## src/rtl/sp_ram_burst_master.sv

```systemverilog
// Burst initiator for a single-port SRAM: one command becomes back-to-back word accesses.
// Writes are fed from a valid/ready stream; reads return through a small credit-controlled FIFO.
module sp_ram_burst_master #(
    parameter int ADDR_WIDTH   = 15,
    parameter int DATA_WIDTH   = 32,
    parameter int LEN_WIDTH    = 12,
    parameter int RD_BUF_DEPTH = 4
) (
    input  logic                    clk,
    input  logic                    rst_i,
    input  logic                    cmd_valid_i,
    output logic                    cmd_ready_o,
    input  logic                    cmd_we_i,
    input  logic [ADDR_WIDTH-1:0]   cmd_addr_i,
    input  logic [LEN_WIDTH-1:0]    cmd_len_i,
    input  logic [DATA_WIDTH/8-1:0] cmd_be_i,
    input  logic                    wr_valid_i,
    output logic                    wr_ready_o,
    input  logic [DATA_WIDTH-1:0]   wr_data_i,
    output logic                    rd_valid_o,
    input  logic                    rd_ready_i,
    output logic [DATA_WIDTH-1:0]   rd_data_o,
    output logic                    rd_last_o,
    output logic                    busy_o,
    output logic                    done_o,
    output logic                    ram_en_o,
    output logic                    ram_we_o,
    output logic [ADDR_WIDTH-1:0]   ram_addr_o,
    output logic [DATA_WIDTH/8-1:0] ram_be_o,
    output logic [DATA_WIDTH-1:0]   ram_wdata_o,
    output logic                    ram_bypass_en_o,
    input  logic [DATA_WIDTH-1:0]   ram_rdata_i
);

    localparam int BE_WIDTH = DATA_WIDTH / 8;
    localparam int PTR_W    = (RD_BUF_DEPTH > 1) ? $clog2(RD_BUF_DEPTH) : 1;
    localparam int CNT_W    = $clog2(RD_BUF_DEPTH + 1);
    localparam logic [ADDR_WIDTH-1:0] ADDR_STEP  = ADDR_WIDTH'(BE_WIDTH);
    localparam logic [ADDR_WIDTH-1:0] ALIGN_MASK = ~(ADDR_WIDTH'(BE_WIDTH - 1));
    localparam logic [CNT_W:0]        DEPTH_OCC  = (CNT_W + 1)'(RD_BUF_DEPTH);

    typedef enum logic [1:0] {
        S_IDLE  = 2'd0,
        S_WRITE = 2'd1,
        S_READ  = 2'd2,
        S_DONE  = 2'd3
    } state_t;

    function automatic logic [ADDR_WIDTH-1:0] align_addr(input logic [ADDR_WIDTH-1:0] a);
        return a & ALIGN_MASK;
    endfunction

    function automatic logic [PTR_W-1:0] next_ptr(input logic [PTR_W-1:0] p);
        return (p == PTR_W'(RD_BUF_DEPTH - 1)) ? '0 : p + 1'b1;
    endfunction

    state_t                  state_q, state_d;
    logic [ADDR_WIDTH-1:0]   addr_q, addr_d;
    logic [LEN_WIDTH-1:0]    beats_q, beats_d;
    logic [BE_WIDTH-1:0]     be_q, be_d;
    logic                    ram_en_q, ram_en_d;
    logic                    ram_we_q, ram_we_d;
    logic [ADDR_WIDTH-1:0]   ram_addr_q, ram_addr_d;
    logic [BE_WIDTH-1:0]     ram_be_q, ram_be_d;
    logic [DATA_WIDTH-1:0]   ram_wdata_q, ram_wdata_d;
    logic                    ram_last_q, ram_last_d;
    logic                    cap_vld_q;
    logic                    cap_last_q;

    logic [DATA_WIDTH:0]     fifo_mem [RD_BUF_DEPTH];
    logic [PTR_W-1:0]        wptr_q, rptr_q;
    logic [CNT_W-1:0]        count_q;

    logic                    push, pop, head_last, can_issue;
    logic [1:0]              pending;
    logic [CNT_W:0]          occ;

    // Reads in flight: one in the RAM request cycle, one whose data is on ram_rdata_i now.
    assign pending   = {1'b0, ram_en_q & ~ram_we_q} + {1'b0, cap_vld_q};
    assign occ       = {1'b0, count_q} + (CNT_W + 1)'(pending);
    assign can_issue = (beats_q != '0) && (occ < DEPTH_OCC);

    assign push       = cap_vld_q;
    assign pop        = rd_valid_o & rd_ready_i;
    assign head_last  = fifo_mem[rptr_q][DATA_WIDTH];
    assign rd_valid_o = (count_q != '0);
    assign rd_data_o  = fifo_mem[rptr_q][DATA_WIDTH-1:0];
    assign rd_last_o  = rd_valid_o & head_last;

    assign ram_en_o        = ram_en_q;
    assign ram_we_o        = ram_we_q;
    assign ram_addr_o      = ram_addr_q;
    assign ram_be_o        = ram_be_q;
    assign ram_wdata_o     = ram_wdata_q;
    assign ram_bypass_en_o = 1'b0;

    always_ff @(posedge clk) begin
        if (rst_i) begin
            state_q <= S_IDLE;
        end else begin
            state_q <= state_d;
        end
    end

    always_comb begin
        state_d = state_q;
        case (state_q)
            S_IDLE: begin
                if (cmd_valid_i) begin
                    if (cmd_len_i == '0)   state_d = S_DONE;
                    else if (cmd_we_i)     state_d = S_WRITE;
                    else                   state_d = S_READ;
                end
            end
            S_WRITE: if (wr_valid_i && beats_q == LEN_WIDTH'(1)) state_d = S_DONE;
            S_READ:  if (pop && head_last) state_d = S_DONE;
            default: state_d = S_IDLE;
        endcase
    end

    always_comb begin
        cmd_ready_o = (state_q == S_IDLE);
        wr_ready_o  = (state_q == S_WRITE);
        busy_o      = (state_q != S_IDLE);
        done_o      = (state_q == S_DONE);
    end

    // A read command issues its first request on the accept edge itself.
    always_comb begin
        addr_d      = addr_q;
        beats_d     = beats_q;
        be_d        = be_q;
        ram_en_d    = 1'b0;
        ram_we_d    = ram_we_q;
        ram_addr_d  = ram_addr_q;
        ram_be_d    = ram_be_q;
        ram_wdata_d = ram_wdata_q;
        ram_last_d  = 1'b0;
        case (state_q)
            S_IDLE: begin
                if (cmd_valid_i) begin
                    be_d    = cmd_be_i;
                    addr_d  = align_addr(cmd_addr_i);
                    beats_d = cmd_len_i;
                    if (cmd_len_i != '0 && !cmd_we_i) begin
                        ram_en_d   = 1'b1;
                        ram_we_d   = 1'b0;
                        ram_addr_d = align_addr(cmd_addr_i);
                        ram_be_d   = '1;
                        ram_last_d = (cmd_len_i == LEN_WIDTH'(1));
                        addr_d     = align_addr(cmd_addr_i) + ADDR_STEP;
                        beats_d    = cmd_len_i - 1'b1;
                    end
                end
            end
            S_WRITE: begin
                if (wr_valid_i) begin
                    ram_en_d    = 1'b1;
                    ram_we_d    = 1'b1;
                    ram_addr_d  = addr_q;
                    ram_be_d    = be_q;
                    ram_wdata_d = wr_data_i;
                    addr_d      = addr_q + ADDR_STEP;
                    beats_d     = beats_q - 1'b1;
                end
            end
            S_READ: begin
                if (can_issue) begin
                    ram_en_d   = 1'b1;
                    ram_we_d   = 1'b0;
                    ram_addr_d = addr_q;
                    ram_be_d   = '1;
                    ram_last_d = (beats_q == LEN_WIDTH'(1));
                    addr_d     = addr_q + ADDR_STEP;
                    beats_d    = beats_q - 1'b1;
                end
            end
            default: ;
        endcase
    end

    always_ff @(posedge clk) begin
        if (rst_i) begin
            beats_q     <= '0;
            ram_en_q    <= 1'b0;
            ram_we_q    <= 1'b0;
            ram_addr_q  <= '0;
            ram_be_q    <= '0;
            ram_wdata_q <= '0;
            ram_last_q  <= 1'b0;
            cap_vld_q   <= 1'b0;
            cap_last_q  <= 1'b0;
        end else begin
            beats_q     <= beats_d;
            ram_en_q    <= ram_en_d;
            ram_we_q    <= ram_we_d;
            ram_addr_q  <= ram_addr_d;
            ram_be_q    <= ram_be_d;
            ram_wdata_q <= ram_wdata_d;
            ram_last_q  <= ram_last_d;
            cap_vld_q   <= ram_en_q & ~ram_we_q;
            cap_last_q  <= ram_last_q;
        end
    end

    always_ff @(posedge clk) begin
        addr_q <= addr_d;
        be_q   <= be_d;
    end

    // Return FIFO: storage is not reset, pointers and count are.
    always_ff @(posedge clk) begin
        if (push) begin
            fifo_mem[wptr_q] <= {cap_last_q, ram_rdata_i};
        end
    end

    always_ff @(posedge clk) begin
        if (rst_i) begin
            wptr_q  <= '0;
            rptr_q  <= '0;
            count_q <= '0;
        end else begin
            if (push) wptr_q <= next_ptr(wptr_q);
            if (pop)  rptr_q <= next_ptr(rptr_q);
            case ({push, pop})
                2'b10:   count_q <= count_q + 1'b1;
                2'b01:   count_q <= count_q - 1'b1;
                default: count_q <= count_q;
            endcase
        end
    end

endmodule
```

## config.mk

```make
export PLATFORM = ihp-sg13g2
export DESIGN_NAME = sp_ram_burst_master
export DESIGN_NICKNAME = d
export VERILOG_FILES = /design/src/rtl/sp_ram_burst_master.sv
export SDC_FILE = /design/constraint.sdc
export NUM_CORES = 1
export LEC_CHECK = 0
export BUFFER_PORTS_ARGS = -buffer_cell sg13g2_buf_2
export CAP_MARGIN = 20
export CORE_AREA = 20 20 222 225
export DETAILED_ROUTE_END_ITERATION = 8
export DIE_AREA = 0 0 242 245
export PLACE_DENSITY_LB_ADDON = 0.25
export SLEW_MARGIN = 20
export SYNTH_ARGS = -nofsm -noshare
export SYNTH_HDL_FRONTEND = slang
export SYNTH_SLANG_ARGS = --single-unit
```

## constraint.sdc

```tcl
create_clock -name clk -period 2.4 [get_ports clk]
set_clock_uncertainty 0.1 [all_clocks]
set_input_delay 0.24 -clock clk [delete_from_list [all_inputs] [get_ports clk]]
set_output_delay 0.24 -clock clk [all_outputs]
set_load 0.01 [all_outputs]
```

; ---- Word level (Yosys, flattened, before mapping)
; Memories as Yosys holds them, arrays and structs flattened. A register that Yosys moved wholly into a read port is not among the register bits.
; Cells that the tools add are included.
[totals]
ff_bits = 96
latch_bits = 0
ram_bits = 132
n_memories = 1
romBits = 0
[memory_table]
columns = name, depth, width, rd, rd_clocked_by_memory_dff, wr, line
row1 = fifo_mem, 4, 33, 1, 1, 1, 70  ; logic [DATA_WIDTH:0] fifo_mem [RD_BUF_DEPTH];
[classes]
div_mod_pow = 0
bitwise_logic = 4
n_addsub = 10
magnitude_cmp = 1
muxes = 47
shift = 0
multipliers = 0
n_reduce_logical = 18
n_eq_ne = 15
[ops]
columns = operator, n
row1 = $mux W15, 8
row2 = $pmux W15 S3, 2
row3 = $mux W12, 4
row4 = $pmux W12 S3, 1
row5 = $add A15 B3 Y15 const B, 2
row6 = $eq A12 B1 Y1 const B, 2
row7 = $reduce_bool A12 Y1, 2
row8 = $sub A12 B1 Y12 const B, 2
row9 = $mux W2, 9
row10 = $mux W4, 4
row11 = $mux W1, 13
row12 = $logic_not A12 Y1, 1
row13 = $pmux W4 S3, 1
row14 = $eq A2 B2 Y1 const B, 5
row15 = $ne A2 B2 Y1 const B, 4
row16 = $pmux W1 S3, 2
row17 = $pmux W2 S3, 1
row18 = $pmux W3 S2, 1
row19 = $reduce_bool A3 Y1, 2
row20 = $reduce_and A5 Y1, 1
row21 = $add A2 B1 Y2 const B, 2
row22 = $add A3 B2 Y4, 1
row23 = $eq A2 B1 Y1 const B, 2
row24 = $logic_and A1 B1 Y1, 4
row25 = 14 further kinds, 19

; ---- Logic depth before layout (Yosys ltp)
; Gate-level depths: netlist (run 1).
[depth]
depth_word = 8
depth_mapped = 10

; ---- Worst setup path before layout (run 1)
; OpenSTA, ideal clock, no wires.
[synth_timing]
kind = input to register
start = input cmd_len_i[8]
end = register ram_addr_q[4], in the netlist ram_addr_o[4]
stages = 10
n_path_buf = 4
t_required_ps = 2174
t_arrival_ps = 1239
setup_slack_ps = 935
path_cell_list = buf_8 > nor4_2 > and4_1 > buf_8 > or3_2 > and3_1 > buf_8 > buf_16 > nor2_2 > nor3_2
[synth_between]
elab_chain_cells = 4
[synth_rtl]
columns = item, line
row1 = from (decl), 15  ; input logic [LEN_WIDTH-1:0] cmd_len_i,
row2 = $reduce_bool A12 Y1, 145  ; if (cmd_len_i != '0 && !cmd_we_i) begin
row3 = $logic_and A1 B1 Y1, 145
row4 = $ne A2 B1 Y1 (no line), n/a
row5 = $reduce_and A5 Y1 (no line), n/a
row6 = to (signal assigned), 197  ; ram_addr_q <= ram_addr_d;
row7 = to (decl), 63  ; logic [ADDR_WIDTH-1:0] ram_addr_q, ram_addr_d;
; Every way passes these cells.
; A chain may end at the register's enable or synchronous reset.

; ---- Worst setup path after layout (run 1)
[layout_timing]
start = register state_q[0]
end = register beats_q[0]
[layout_between]
elab_chain_cells = 3
[layout_rtl]
columns = item, line
row1 = from (decl), 57  ; state_t state_q, state_d;
row2 = from (signal assigned), 101  ; state_q <= state_d;
row3 = $eq A2 B2 Y1 (tied with other cells), 139  ; case (state_q)
row4 = $ne A2 B2 Y1 (no line) or $reduce_bool A3 Y1 (tied branches), n/a
row5 = $reduce_and A4 Y1 (no line), n/a
row6 = to (signal assigned), 194  ; beats_q <= beats_d;
row7 = to (decl), 59  ; logic [LEN_WIDTH-1:0] beats_q, beats_d;
; Several ways; a longest one is shown, not always the timed one.

==> results of run 1 <==
==> worst min path at each step <==
stage / slack [ns] / depth (start not counted) / to / startpoint
6_report: 0.02 / 3 / ram_wdata_o[14] / wr_data_i[14]
5_1_grt: 0.0005 / 3 / ram_wdata_o[7] / wr_data_i[7]
4_1_cts: 0.0008 / 3 / ram_wdata_o[31] / wr_data_i[31]
3_5_place_dp: 0.15 / 1 / cap_last_q / ram_last_q
3_3_place_gp: 0.15 / 1 / cap_last_q / ram_last_q
2_1_floorplan: 0.15 / 1 / cap_last_q / ram_last_q
==> report_power, final <==
group          switching (mW)  internal [mW]
registers               0.245           5.85
logic                   0.827           1.08
clock network            1.13           2.27
==> cells in the final DEF, fill, tap and decap left out, types with 10 or more instances in the layout <==
| cell | instances |
|---|---|
| mux4_1 | 33 |
| buf_2 | 191 |
| xnor2_1 | 12 |
| nand2b_1 | 12 |
| nor3_1 | 29 |
| inv_1 | 32 |
| a22oi_1 | 10 |
| nor4_1 | 11 |
| nor2_1 | 53 |
| nand3_1 | 23 |
| buf_1 | 74 |
| o21ai_1 | 43 |
| dlygate4sd3_1 | 21 |
| mux2_1 | 135 |
| buf_16 | 33 |
| nand2_1 | 110 |
| a21oi_1 | 69 |
| and2_1 | 10 |
| tiehi | 226 |
| dfrbpq_1 | 226 |
==> sequential cells by signal, summed over array words and instances (netlist names), 3 cells and up, named ones only <==
name / cells
ram_be_o: 4
addr_q: 13
fifo_mem: 132
ram_wdata_o: 32
beats_q: 12
ram_addr_o: 13
be_q: 4
count_q: 3
==> area by class of cell <==
| cell class | count | area (sq um) | area share, % |
|---|---|---|---|
| inverter | 32 | 174 | 0.691 |
| sequential | 226 | 11100 | 43.9 |
| multi-input combinational | 626 | 7960 | 31.6 |
| clock buffer | 42 | 1710 | 6.78 |
| timing repair buffer | 286 | 2610 | 10.4 |
| tie | 229 | 1660 | 6.60 |
==> kinds of logic (layout without fill, tap and decap cells) <==
kind of cell           count (synthesis)  after routing
multiplexers                         168            168
AND/OR/NAND/NOR                      305            305
other                                  2            229
flip-flops                           226            226
XOR/XNOR                              20             20
buffers and inverters                115            360
AO/OA/AOI/OAI                        133            133
==> synth_stat cells (4+ instances only) <==
master	n
inv_1	32
nor4_1	11
buf_1	55
mux2_1	135
nand4_1	8
nor3_2	7
buf_2	8
buf_4	7
a221oi_1	7
nand3b_1	6
mux4_1	33
nand2b_1	12
xnor2_1	12
nor2_2	6
nor2b_1	6
a21oi_1	69
nor2_1	53
dfrbpq_1	226
buf_8	10
o21ai_1	43
a22oi_1	10
and2_1	10
nand3_1	23
nand2_1	110
xor2_1	8
nor3_1	29
or2_1	6
or4_1	5
a21o_1	4
==> stage by stage <==
| step | setup slack (ns) | util [%] | std cells | power [mW] | hold WS [ns] |
|---|---|---|---|---|---|
| after detailed placement | 0.450 | 57.3 | 1378 | 8.04 | 0.155 |
| final | 0.555 | 62.4 | 1441 | 11.4 | 0.0234 |
| after floorplan | 0.935 | - | 1196 | 7.43 | 0.146 |
| after global placement | 0.472 | 57.3 | 1378 | 7.99 | 0.151 |
| after global routing | 0.358 | 62.4 | 1441 | 11.8 | 0.000538 |
| after CTS | 0.535 | 62.3 | 1438 | 11.5 | 0.000822 |
==> per-layer routing <==
layer | wire length, um | part of all wire, %
Metal2 | 21300 | 56
Metal3 | 15800 | 42
Metal4 | 630 | 1.7
Metal5 | 7 | 0.019
==> what timing repair did <==
action                                 4_1_cts  5_1_grt
hold buffers                                18        3
setup buffers                                0        0
endpoints found under the hold margin       17        3
==> worst reg2reg max path, stage delays in order (launching register included) <==
cell      delay (ns)
dfrbpq_1        0.27
nand2_1         0.14
nor2_1          0.36
nor2_2          0.11
buf_1           0.18
nand2_1         0.15
buf_1           0.19
nand3_1         0.11
a21oi_1         0.09
==> reports/results.ini, run 1 <==
[grt]
global_route.peak_usage_layer = Metal2
first_global_vias = 8572
grt_overflow_total = 0
number_of_antenna_violations_at_the_first_check_in_global_routing = 0
wire_length_of_the_first_global_routing_pass_mm = 58.5
use_metal2_pct = 21.7
grt_start_max_net_pins = 9
grtUsageTotal_pct = 8.31
metal4_demand_to_capacity_share_in_global_routing_pct = 0
gr-usage-metal3_pct = 12.5

[synth]
synth-warning-count = 1
netlist_top_cells_area = dfrbpq_1 (55%), mux2_1 (12%), mux4_1 (6.3%)
mappedNetlistArea_sq_mm = 0.0201
synth_top_area_share_pct = 55.1
synth.lib_cells_used.distinct = 41
ys_ff_latch = 226
post_synthesis_cell_type_with_the_largest_combined_area = dfrbpq_1
syn_inst = 969
synth-compound-area-share_pct = 6.35
syn_avg_cell_area_sq_um = 20.8
synthFlopType = dfrbpq_1
dominant_combinational_cell_family_by_area_after_synthesis = multiplexers
post_synth_xor_area_fraction_pct = 1.44
synth_mux_area_share_pct = 18.4
synth-simple-area-share_pct = 13.4
ys_seq_area_share_pct = 55.1

[timing]
max_freq_ghz = 0.542
maxSlewViolCount = 0
rsz_0062_raised_after_global_routing = false
drv_fanout = 0
hold_viol = 0
timing.final.setup_violations = 0
timing_worst_slew_pin_value_ns = 0.502
period_share_pct = 76.9
period_minus_slack_ns = 1.85
slew-limit-headroom_pct = 80.0
setup_total_negative_slack_ns = 0

[place]
dp_hpwl_mm = 28.9
place_area_sq_mm = 0.0231
port_buffers = 187
gp_congestion = 0.529

[critical_path]
cpMaxStageDelayCell = nor2_1
crit_family = simple AND/OR/NAND/NOR gates
critical_path_arrival_ns = 1.90
crit-reg2reg-launch = state_q[0]
cp-start-kind = flop
worst_path_largest_cell_delay_ns = 0.36
timing.critical_path.depth = 8
crit_end = beats_q[0]
launch_point_of_the_critical_path = state_q[0]
cp-end-kind = flop
critical_setup_path_class = flop to flop
path_max_fanout = 8
path_buf_inv = 2
worst-r2r-setup-slack_ns = 0.55
crit_chain = nand2_1, nor2_1, nor2_2, buf_1, nand2_1, buf_1, nand3_1, a21oi_1
reg2reg_depth = 8
critical_path_required_ns = 2.46
capturing_point_of_the_worst_reg2reg_path = beats_q[0]

[route]
via_per_inst = 5.60
vias = 8065
detail_route.wl_per_cell_um = 26.2
initial_drc_count = 344
drc = 0
route.antenna.remaining_nets = 0
drt-pass1-iter-count = 4
routed_wl_mm = 37.7

[finish]
n_antenna_cell = 0
drive_above_1_share_pct = 17.5
fin_nets = 1540
final.fill_count = 2000
postLayoutCellArea_sq_mm = 0.0252
areaGrowthSynthToFinish_pct = 25.3

[floorplan]
num_tap_cells = 0
die_h_um = 245
core_sq_mm = 0.0404
ios = 193
floorplan.die_area_sq_mm = 0.0593
starting_utilization_of_the_core_area_pct = 49.8
die_width_um = 242
core.rowCount = 53

[power]
peakVddDrop_v = 0.00658
static-leakage-power_nw = 1110
power_per_cell_area_mw_per_mm2 = 453

[clock_network]
postCtsResizedCells = 0
numCtsBuffers = 38
cts_max_level = 3
path_clk_slew_ns = 0.03
clkSinkCount = 226
clockBufferDepth = 3
tritoncts_clock_tree = done
worstSkewPairLatency_ns = 0.29
ctsRootBufferMaster = buf_8

[job]
max_cap_violations = 0

[status]
status = completed

[hold_path]
hp-class = primary input to flop

Power figures use the tool's default switching activity.
==> run 2, diff against run 1 <==
- ABC_AREA: default -> 1
- CORE_AREA: 20 20 222 225 -> 20 20 220 223
- DIE_AREA: 0 0 242 245 -> 0 0 240 243
- clock period: 2.4 -> 1.7 ns (I/O delays scaled with it)
==> run 2 against run 1 <==
Critical path depth grew 6; setup slack worse by 0.45 ns; sequential cell count stayed put.
==> reports/results.ini, run 2 <==
[status]
status = completed

[synth]
ys_ff_latch = 226  ; unchanged
netlist_top_cells_area = dfrbpq_1 (56%), o21ai_1 (9.8%), nand2_1 (9.6%)
synth_top_area_share_pct = 56.0  ; +0.91 points
syn_inst = 1295  ; +34%
synth.lib_cells_used.distinct = 33  ; -20%
syn_avg_cell_area_sq_um = 15.3  ; -26%
ys_seq_area_share_pct = 56.0  ; +0.91 points
post_synthesis_cell_type_with_the_largest_combined_area = dfrbpq_1
synth-warning-count = 1  ; unchanged
post_synth_most_frequent_cells = nand2_1 (263), dfrbpq_1 (226), o21ai_1 (213)
synthMostInstantiatedCell = nand2_1
synthFlopType = dfrbpq_1
mappedNetlistArea_sq_mm = 0.0198  ; -1.6%

[power]
static-leakage-power_nw = 983  ; -12%
power_per_cell_area_mw_per_mm2 = 760  ; +68%
peakVddDrop_v = 0.0190  ; +190%
power_after_layout_mw = 19.9  ; +74%

[route]
routed_wl_mm = 42.6  ; +13%
drc = 0  ; unchanged
drt-pass1-iter-count = 4  ; unchanged
vias = 10100  ; +25%
metal4_wirelength_mm = 1.44  ; +130%
detail_route.wl_per_cell_um = 22.9  ; -12%
via_per_inst = 5.42  ; -3.1%
wire_length_on_metal3_mm = 18.8  ; +19%
route.antenna.remaining_nets = 0  ; unchanged
drt-metal2-wl_mm = 22.4  ; +5.1%
initial_drc_count = 576  ; +67%

[hold_path]
hold_path.startpoint = ram_rdata_i[17]
hp-class = primary input to flop

[timing]
slew-limit-headroom_pct = 91.3  ; +11 points
period_minus_slack_ns = 1.60  ; -0.247 ns
period_share_pct = 94.0  ; +17 points
timing_worst_slew_pin_value_ns = 0.219  ; -0.283 ns
whs_ns = 0.0266  ; +0.00321 ns
setup_total_negative_slack_ns = 0  ; unchanged
maxSlewViolCount = 0  ; unchanged
final_critical_path_setup_slack_ns = 0.101  ; -0.453 ns
timing.final.setup_violations = 0  ; unchanged
rsz_0062_raised_after_global_routing = false
hold_viol = 0  ; unchanged
max_freq_ghz = 0.626  ; +15%
drv_fanout = 0  ; unchanged

[critical_path]
cp-end-kind = flop
launch_point_of_the_critical_path = beats_q[2]
critical_setup_path_class = flop to flop
crit_chain = nor2_2, nand2_2, inv_1, nand2_2, nor2_1, nand2b_1, nor2_1, nand2b_1, nor2_1, inv_1, nand2_1, a22oi_1, a21o_1, a21oi_1
crit_end = beats_q[10]
path_max_fanout = 5  ; -3
worst-r2r-setup-slack_ns = 0.10  ; -0.45 ns
timing.critical_path.depth = 14  ; +6
capturing_point_of_the_worst_reg2reg_path = beats_q[10]
reg2reg_depth = 14  ; +6
crit_path_frequent_cell = nor2_1
worst_path_largest_cell_delay_ns = 0.21  ; -0.15 ns
cpMaxStageDelayCell = dfrbpq_1
crit-reg2reg-launch = beats_q[2]
crit_family = simple AND/OR/NAND/NOR gates
cp-start-kind = flop
critical_path_required_ns = 1.76  ; -0.70 ns
critical_path_arrival_ns = 1.66  ; -0.24 ns
path_buf_inv = 2  ; unchanged

[floorplan]
die_h_um = 243  ; -0.82%
starting_utilization_of_the_core_area_pct = 50.4  ; +0.62 points
core.rowCount = 52  ; -1.9%
floorplan.die_area_sq_mm = 0.0583  ; -1.6%
core_sq_mm = 0.0392  ; -2.8%
die_width_um = 240  ; -0.83%
num_tap_cells = 0  ; unchanged
ios = 193  ; unchanged

[grt]
grt_start_max_net_pins = 9  ; unchanged
wire_length_of_the_first_global_routing_pass_mm = 65.8  ; +12%
number_of_antenna_violations_at_the_first_check_in_global_routing = 0  ; unchanged
grtUsageTotal_pct = 9.49  ; +1.2 points
grt_overflow_total = 0  ; unchanged
first_global_vias = 10000  ; +17%

[place]
place_ws_ns = 0.0557  ; -0.394 ns
dp_hpwl_mm = 32.0  ; +11%
dp.cells = 1767  ; +28%
place_area_sq_mm = 0.0236  ; +2.2%
gp_congestion = 0.600  ; +13%
port_buffers = 187  ; unchanged

[clock_network]
clkSinkCount = 226  ; unchanged
cts_max_level = 3  ; unchanged
path_clk_slew_ns = 0.03  ; about the same
clockBufferDepth = 3  ; unchanged
ctsRootBufferMaster = buf_8
tritoncts_clock_tree = done
numCtsBuffers = 38  ; unchanged
worstSkewPairLatency_ns = 0.29  ; about the same

[finish]
postLayoutCellArea_sq_mm = 0.0262  ; +3.9%
final_cell_mix = nand2_1 (262), tiehi (226), dfrbpq_1 (223), o21ai_1 (213), buf_2 (206)
fin_cells = 1860  ; +29%
finalCoreUtilization_pct = 66.7  ; +4.3 points
drive_above_1_share_pct = 15.8  ; -1.7 points
largest_register_ffs = 132  ; unchanged
fin_nets = 1959  ; +27%
areaGrowthSynthToFinish_pct = 32.3
n_antenna_cell = 0  ; unchanged
mostFrequentLayoutCell = nand2_1
regMostFlops = fifo_mem

[job]
max_cap_violations = 0  ; unchanged

run 2: cell count changes in the layout (fill, tap and decap cells not counted), moves of 15 or more:
cell / delta
dlygate4sd3_1: +21
a22oi_1: +33
mux2_1: -131
buf_2: +15
inv_1: +109
o21ai_1: +170
a21oi_1: +98
mux4_1: -33
nand2_1: +152
buf_1: +48
run 2: area by class of cell:
| cell class | instances | area, sq um |
|---|---|---|
| Sequential cell | 226 | 11100 |
| Multi-Input combinational cell | 841 | 7340 |
| Timing Repair Buffer | 378 | 3580 |
| Fill cell | 1996 | 13100 |
| Inverter | 144 | 793 |
| Tie cell | 229 | 1660 |
| Clock buffer | 42 | 1710 |
run 2: cell families after synthesis:
| kind of cell | Yosys count | synth area share, % |
|---|---|---|
| AND/OR/NAND/NOR | 403 | 16.0 |
| multiplexers | 4 | 0.367 |
| buffers and inverters | 226 | 7.04 |
| flip-flops | 226 | 56.0 |
| XOR/XNOR | 4 | 0.294 |
| AO/OA/AOI/OAI | 430 | 20.2 |
| other | 2 | 0.0734 |
run 2: worst min path at each step:
stage | end | slack [ns] | cells after the start
global placement | cap_last_q | 0.15 | 1
CTS | fifo_mem[1][18] | 0.004 | 3
global route | fifo_mem[0][26] | 0.006 | 3
finish | fifo_mem[1][17] | 0.03 | 3
floorplan | cap_last_q | 0.15 | 1
detailed placement | cap_last_q | 0.15 | 1
run 2: tightest hold or removal path: cells and delay by family:
kind	cells	cell delay [ns]
AO/OA/AOI/OAI	1	0.07
buffers and inverters	2	0.14
run 2: power by group:
| part | internal, mW | switching (mW) |
|---|---|---|
| clock | 3.20 | 1.59 |
| combinational | 2.14 | 3.04 |
| sequential | 9.26 | 0.662 |
run 2: per-layer routing:
layer / share of wire, % / track usage (%) / up-vias
Metal1: - / - / 5377
Metal2: 53 / 24.1 / 4475
Metal3: 44 / 14.9 / 237
Metal4: 3.4 / 0.0754 / 0
Metal5: 0 / 0 / -
run 2: what timing repair did:
action | 4_1_cts | 5_1_grt
endpoints found under the hold margin | 45 | 1
endpoints found under the setup margin | 14 | 55
resized for setup | 3 | 19
setup buffers | 0 | 9
hold buffers | 42 | 1
pin swaps | 0 | 6
==> run 3, diff against run 2 <==
- CAP_MARGIN: 20 -> default
- SETUP_SLACK_MARGIN: default -> 0.2
==> run 3 against run 2 <==
Combinational power up 6.8%; largest power group unchanged; count of clock-buffer cells in the layout unchanged; sequential power about the same; routed wire length down 0.31%; global-route usage about the same; via count up 1.0%; critical endpoint is now addr_q[12]; highest routed layer is now Metal5; register-to-register slack better by 0.09 ns; critical path depth unchanged; core utilization up 1.1 points; cell count up 0.75%; sequential cell count unchanged; first-iteration DRC count down 5.9%.
==> reports/results.ini, run 3 (synthesis results as in run 2) <==
[finish]
regMostFlops = fifo_mem
fin_cells = 1874  ; +0.75%
n_antenna_cell = 0  ; unchanged
drive_above_1_share_pct = 18.4  ; +2.6 points
fin_nets = 1973  ; +0.71%
footprint_of_the_flip_flops_and_latches_sq_mm = 0.0111  ; about the same
area_of_combinational_cells_with_multiple_inputs_sq_mm = 0.00742  ; +1.1%
largest_register_ffs = 132  ; unchanged
areaGrowthSynthToFinish_pct = 34.4
final_cell_mix = nand2_1 (261), tiehi (226), dfrbpq_1 (220), buf_2 (216), o21ai_1 (213)
final.fill_count = 1917  ; -4.0%
mostFrequentLayoutCell = nand2_1
postLayoutCellArea_sq_mm = 0.0266  ; +1.6%

[route]
via_per_inst = 5.44  ; +0.27%
drc = 0  ; unchanged
drt-metal2-wl_mm = 22.0  ; -1.8%
metal4_wirelength_mm = 1.28  ; -11%
wire_length_on_metal3_mm = 19.1  ; +2.0%
initial_drc_count = 542  ; -5.9%
vias = 10200  ; +1.0%
detail_route.wl_per_cell_um = 22.6  ; -1.1%
drt-pass1-iter-count = 5  ; +1
route.antenna.remaining_nets = 0  ; unchanged
routed_wl_mm = 42.4  ; -0.31%

[status]
status = completed

[timing]
timing.final.setup_violations = 0  ; unchanged
rsz_0062_raised_after_global_routing = true
hold_viol = 0  ; unchanged
period_minus_slack_ns = 1.51  ; -0.0911 ns
whs_ns = 0.0199  ; -0.00669 ns
maxSlewViolCount = 0  ; unchanged
period_share_pct = 88.7  ; -5.4 points
slew-limit-headroom_pct = 91.3  ; about the same
max_freq_ghz = 0.663  ; +6.0%
setup_total_negative_slack_ns = 0  ; unchanged
drv_fanout = 0  ; unchanged
final_critical_path_setup_slack_ns = 0.192  ; +0.0911 ns
timing_worst_slew_pin_value_ns = 0.218  ; -0.000698 ns

[critical_path]
cpMaxStageDelayCell = dfrbpq_2
cp-start-kind = flop
reg2reg_depth = 14  ; unchanged
path_max_fanout = 4  ; -1
critical_setup_path_class = flop to flop
critical_path_required_ns = 1.77  ; about the same
crit_family = simple AND/OR/NAND/NOR gates
path_buf_inv = 2  ; unchanged
cp-end-kind = flop
worst_path_largest_cell_delay_ns = 0.20  ; about the same
critical_path_arrival_ns = 1.58  ; -0.08 ns
timing.critical_path.depth = 14  ; unchanged
crit_chain = nand2_2, nor2_2, nand2_2, nor2_2, nand2_2, nor2_2, nand2_2, nor2_2, nand2_2, nor2_2, buf_1, inv_2, a221oi_1, a21oi_1

[clock_network]
numCtsBuffers = 38  ; unchanged
clkSinkCount = 226  ; unchanged
tritoncts_clock_tree = done
clockBufferDepth = 3  ; unchanged
path_clk_slew_ns = 0.03  ; about the same
worstSkewPairLatency_ns = 0.29  ; about the same
cts_max_level = 3  ; unchanged
ctsRootBufferMaster = buf_8

[power]
net_switching_power_mw = 5.38  ; +1.6%
peakVddDrop_v = 0.0264  ; +39%
power_per_cell_area_mw_per_mm2 = 762  ; +0.19%
portion_of_total_power_attributed_to_the_clock_network_pct = 23.7  ; -0.4 points
power_frac_comb_pct = 27.3  ; +1.3 points
static-leakage-power_nw = 978  ; -0.60%
p_sw_share_pct = 26.5  ; -0.038 points
p_int_mw = 14.9  ; +1.8%
p_seq_share_pct = 49.0  ; -0.9 points

[floorplan]
starting_utilization_of_the_core_area_pct = 50.4  ; unchanged
core_sq_mm = 0.0392  ; unchanged
core.rowCount = 52  ; unchanged
num_tap_cells = 0  ; unchanged
die_h_um = 243  ; unchanged
ios = 193  ; unchanged
die_width_um = 240  ; unchanged
floorplan.die_area_sq_mm = 0.0583  ; unchanged

[place]
dp.cells = 1755  ; -0.68%
place_ws_ns = 0.0306  ; -0.0251 ns
gp_congestion = 0.601  ; +0.28%
place_area_sq_mm = 0.0235  ; -0.48%
port_buffers = 187  ; unchanged
dp_hpwl_mm = 31.4  ; -2.0%

[grt]
use_metal2_pct = 22.9  ; -1.2 points
gr-usage-metal3_pct = 15.5  ; +0.58 points
grt_overflow_total = 0  ; unchanged
wire_length_of_the_first_global_routing_pass_mm = 65.9  ; +0.25%
global_route.peak_usage_layer = Metal2
number_of_antenna_violations_at_the_first_check_in_global_routing = 0  ; unchanged
metal4_demand_to_capacity_share_in_global_routing_pct = 0.301  ; +0.23 points
grtUsageTotal_pct = 9.44  ; -0.049 points
first_global_vias = 10300  ; +3.3%
grt_start_max_net_pins = 9  ; unchanged

[hold_path]
hp-class = primary input to flop
whs_path_depth = 3  ; unchanged

[job]
max_cap_violations = 0  ; unchanged

-- run 3: cell types whose count changed in the layout (fill, tap and decap cells not counted), moves of 4 or more --
cell / delta
buf_2: +10
nor2_1: -9
inv_2: +4
buf_8: +9
nor2_2: +9
buf_1: -12
inv_1: -5
buf_4: +7
-- run 3: power groups by stage --
stage / registers (mW) / clock network (mW) / logic, mW
2_1_floorplan: 9.81 / 0 / 3.07
3_3_place_gp: 9.90 / 0 / 4.85
3_5_place_dp: 9.94 / 0 / 4.98
4_1_cts: 9.91 / 4.84 / 5.21
5_1_grt: 10.0 / 5.03 / 6.16
6_report: 9.92 / 4.79 / 5.53
-- run 3: cell type report --
type | instances | share of cell area (%)
tie | 229 | 6.25
timing repair buffer | 392 | 14.7
inverter | 144 | 3.03
multi-input combinational | 841 | 27.9
clock buffer | 42 | 6.43
sequential | 226 | 41.7
-- run 3: routing by layer --
layer	part of all wire [%]	vias to the layer above
Metal5	0.13	-
Metal4	3.0	4
Metal3	45	227
Metal2	52	4556
Metal1	-	5405
-- run 3: tightest hold or removal path, delay by kind of cell --
family	cells	cell delay, ns
buffers and inverters	2	0.14
AOI/OAI and AO/OA	1	0.07
-- run 3: through the flow --
stage	utilization [%]	power [mW]
5_1_grt	67.7	21.2
2_1_floorplan	-	12.9
4_1_cts	66.6	20.0
6_report	67.7	20.2
3_3_place_gp	59.9	14.8
3_5_place_dp	59.9	14.9
-- run 3: path summary, 6_finish.rpt --
check                           slack, ns             from         endpoint
worst min-delay path                 0.02  ram_rdata_i[20]  fifo_mem[3][20]
worst min register to register       0.16       ram_last_q       cap_last_q
worst max register to register       0.19        addr_q[3]       addr_q[12]
worst max-delay path                 0.19        addr_q[3]       addr_q[12]
-- run 3: repair_timing --
action / CTS / global route
hold endpoints to repair: 50 / 1
gates resized for setup: 43 / 58
endpoints found under the setup margin: 90 / 91
hold buffers: 42 / 1
pin swaps: 4 / 25
setup buffers: 11 / 23
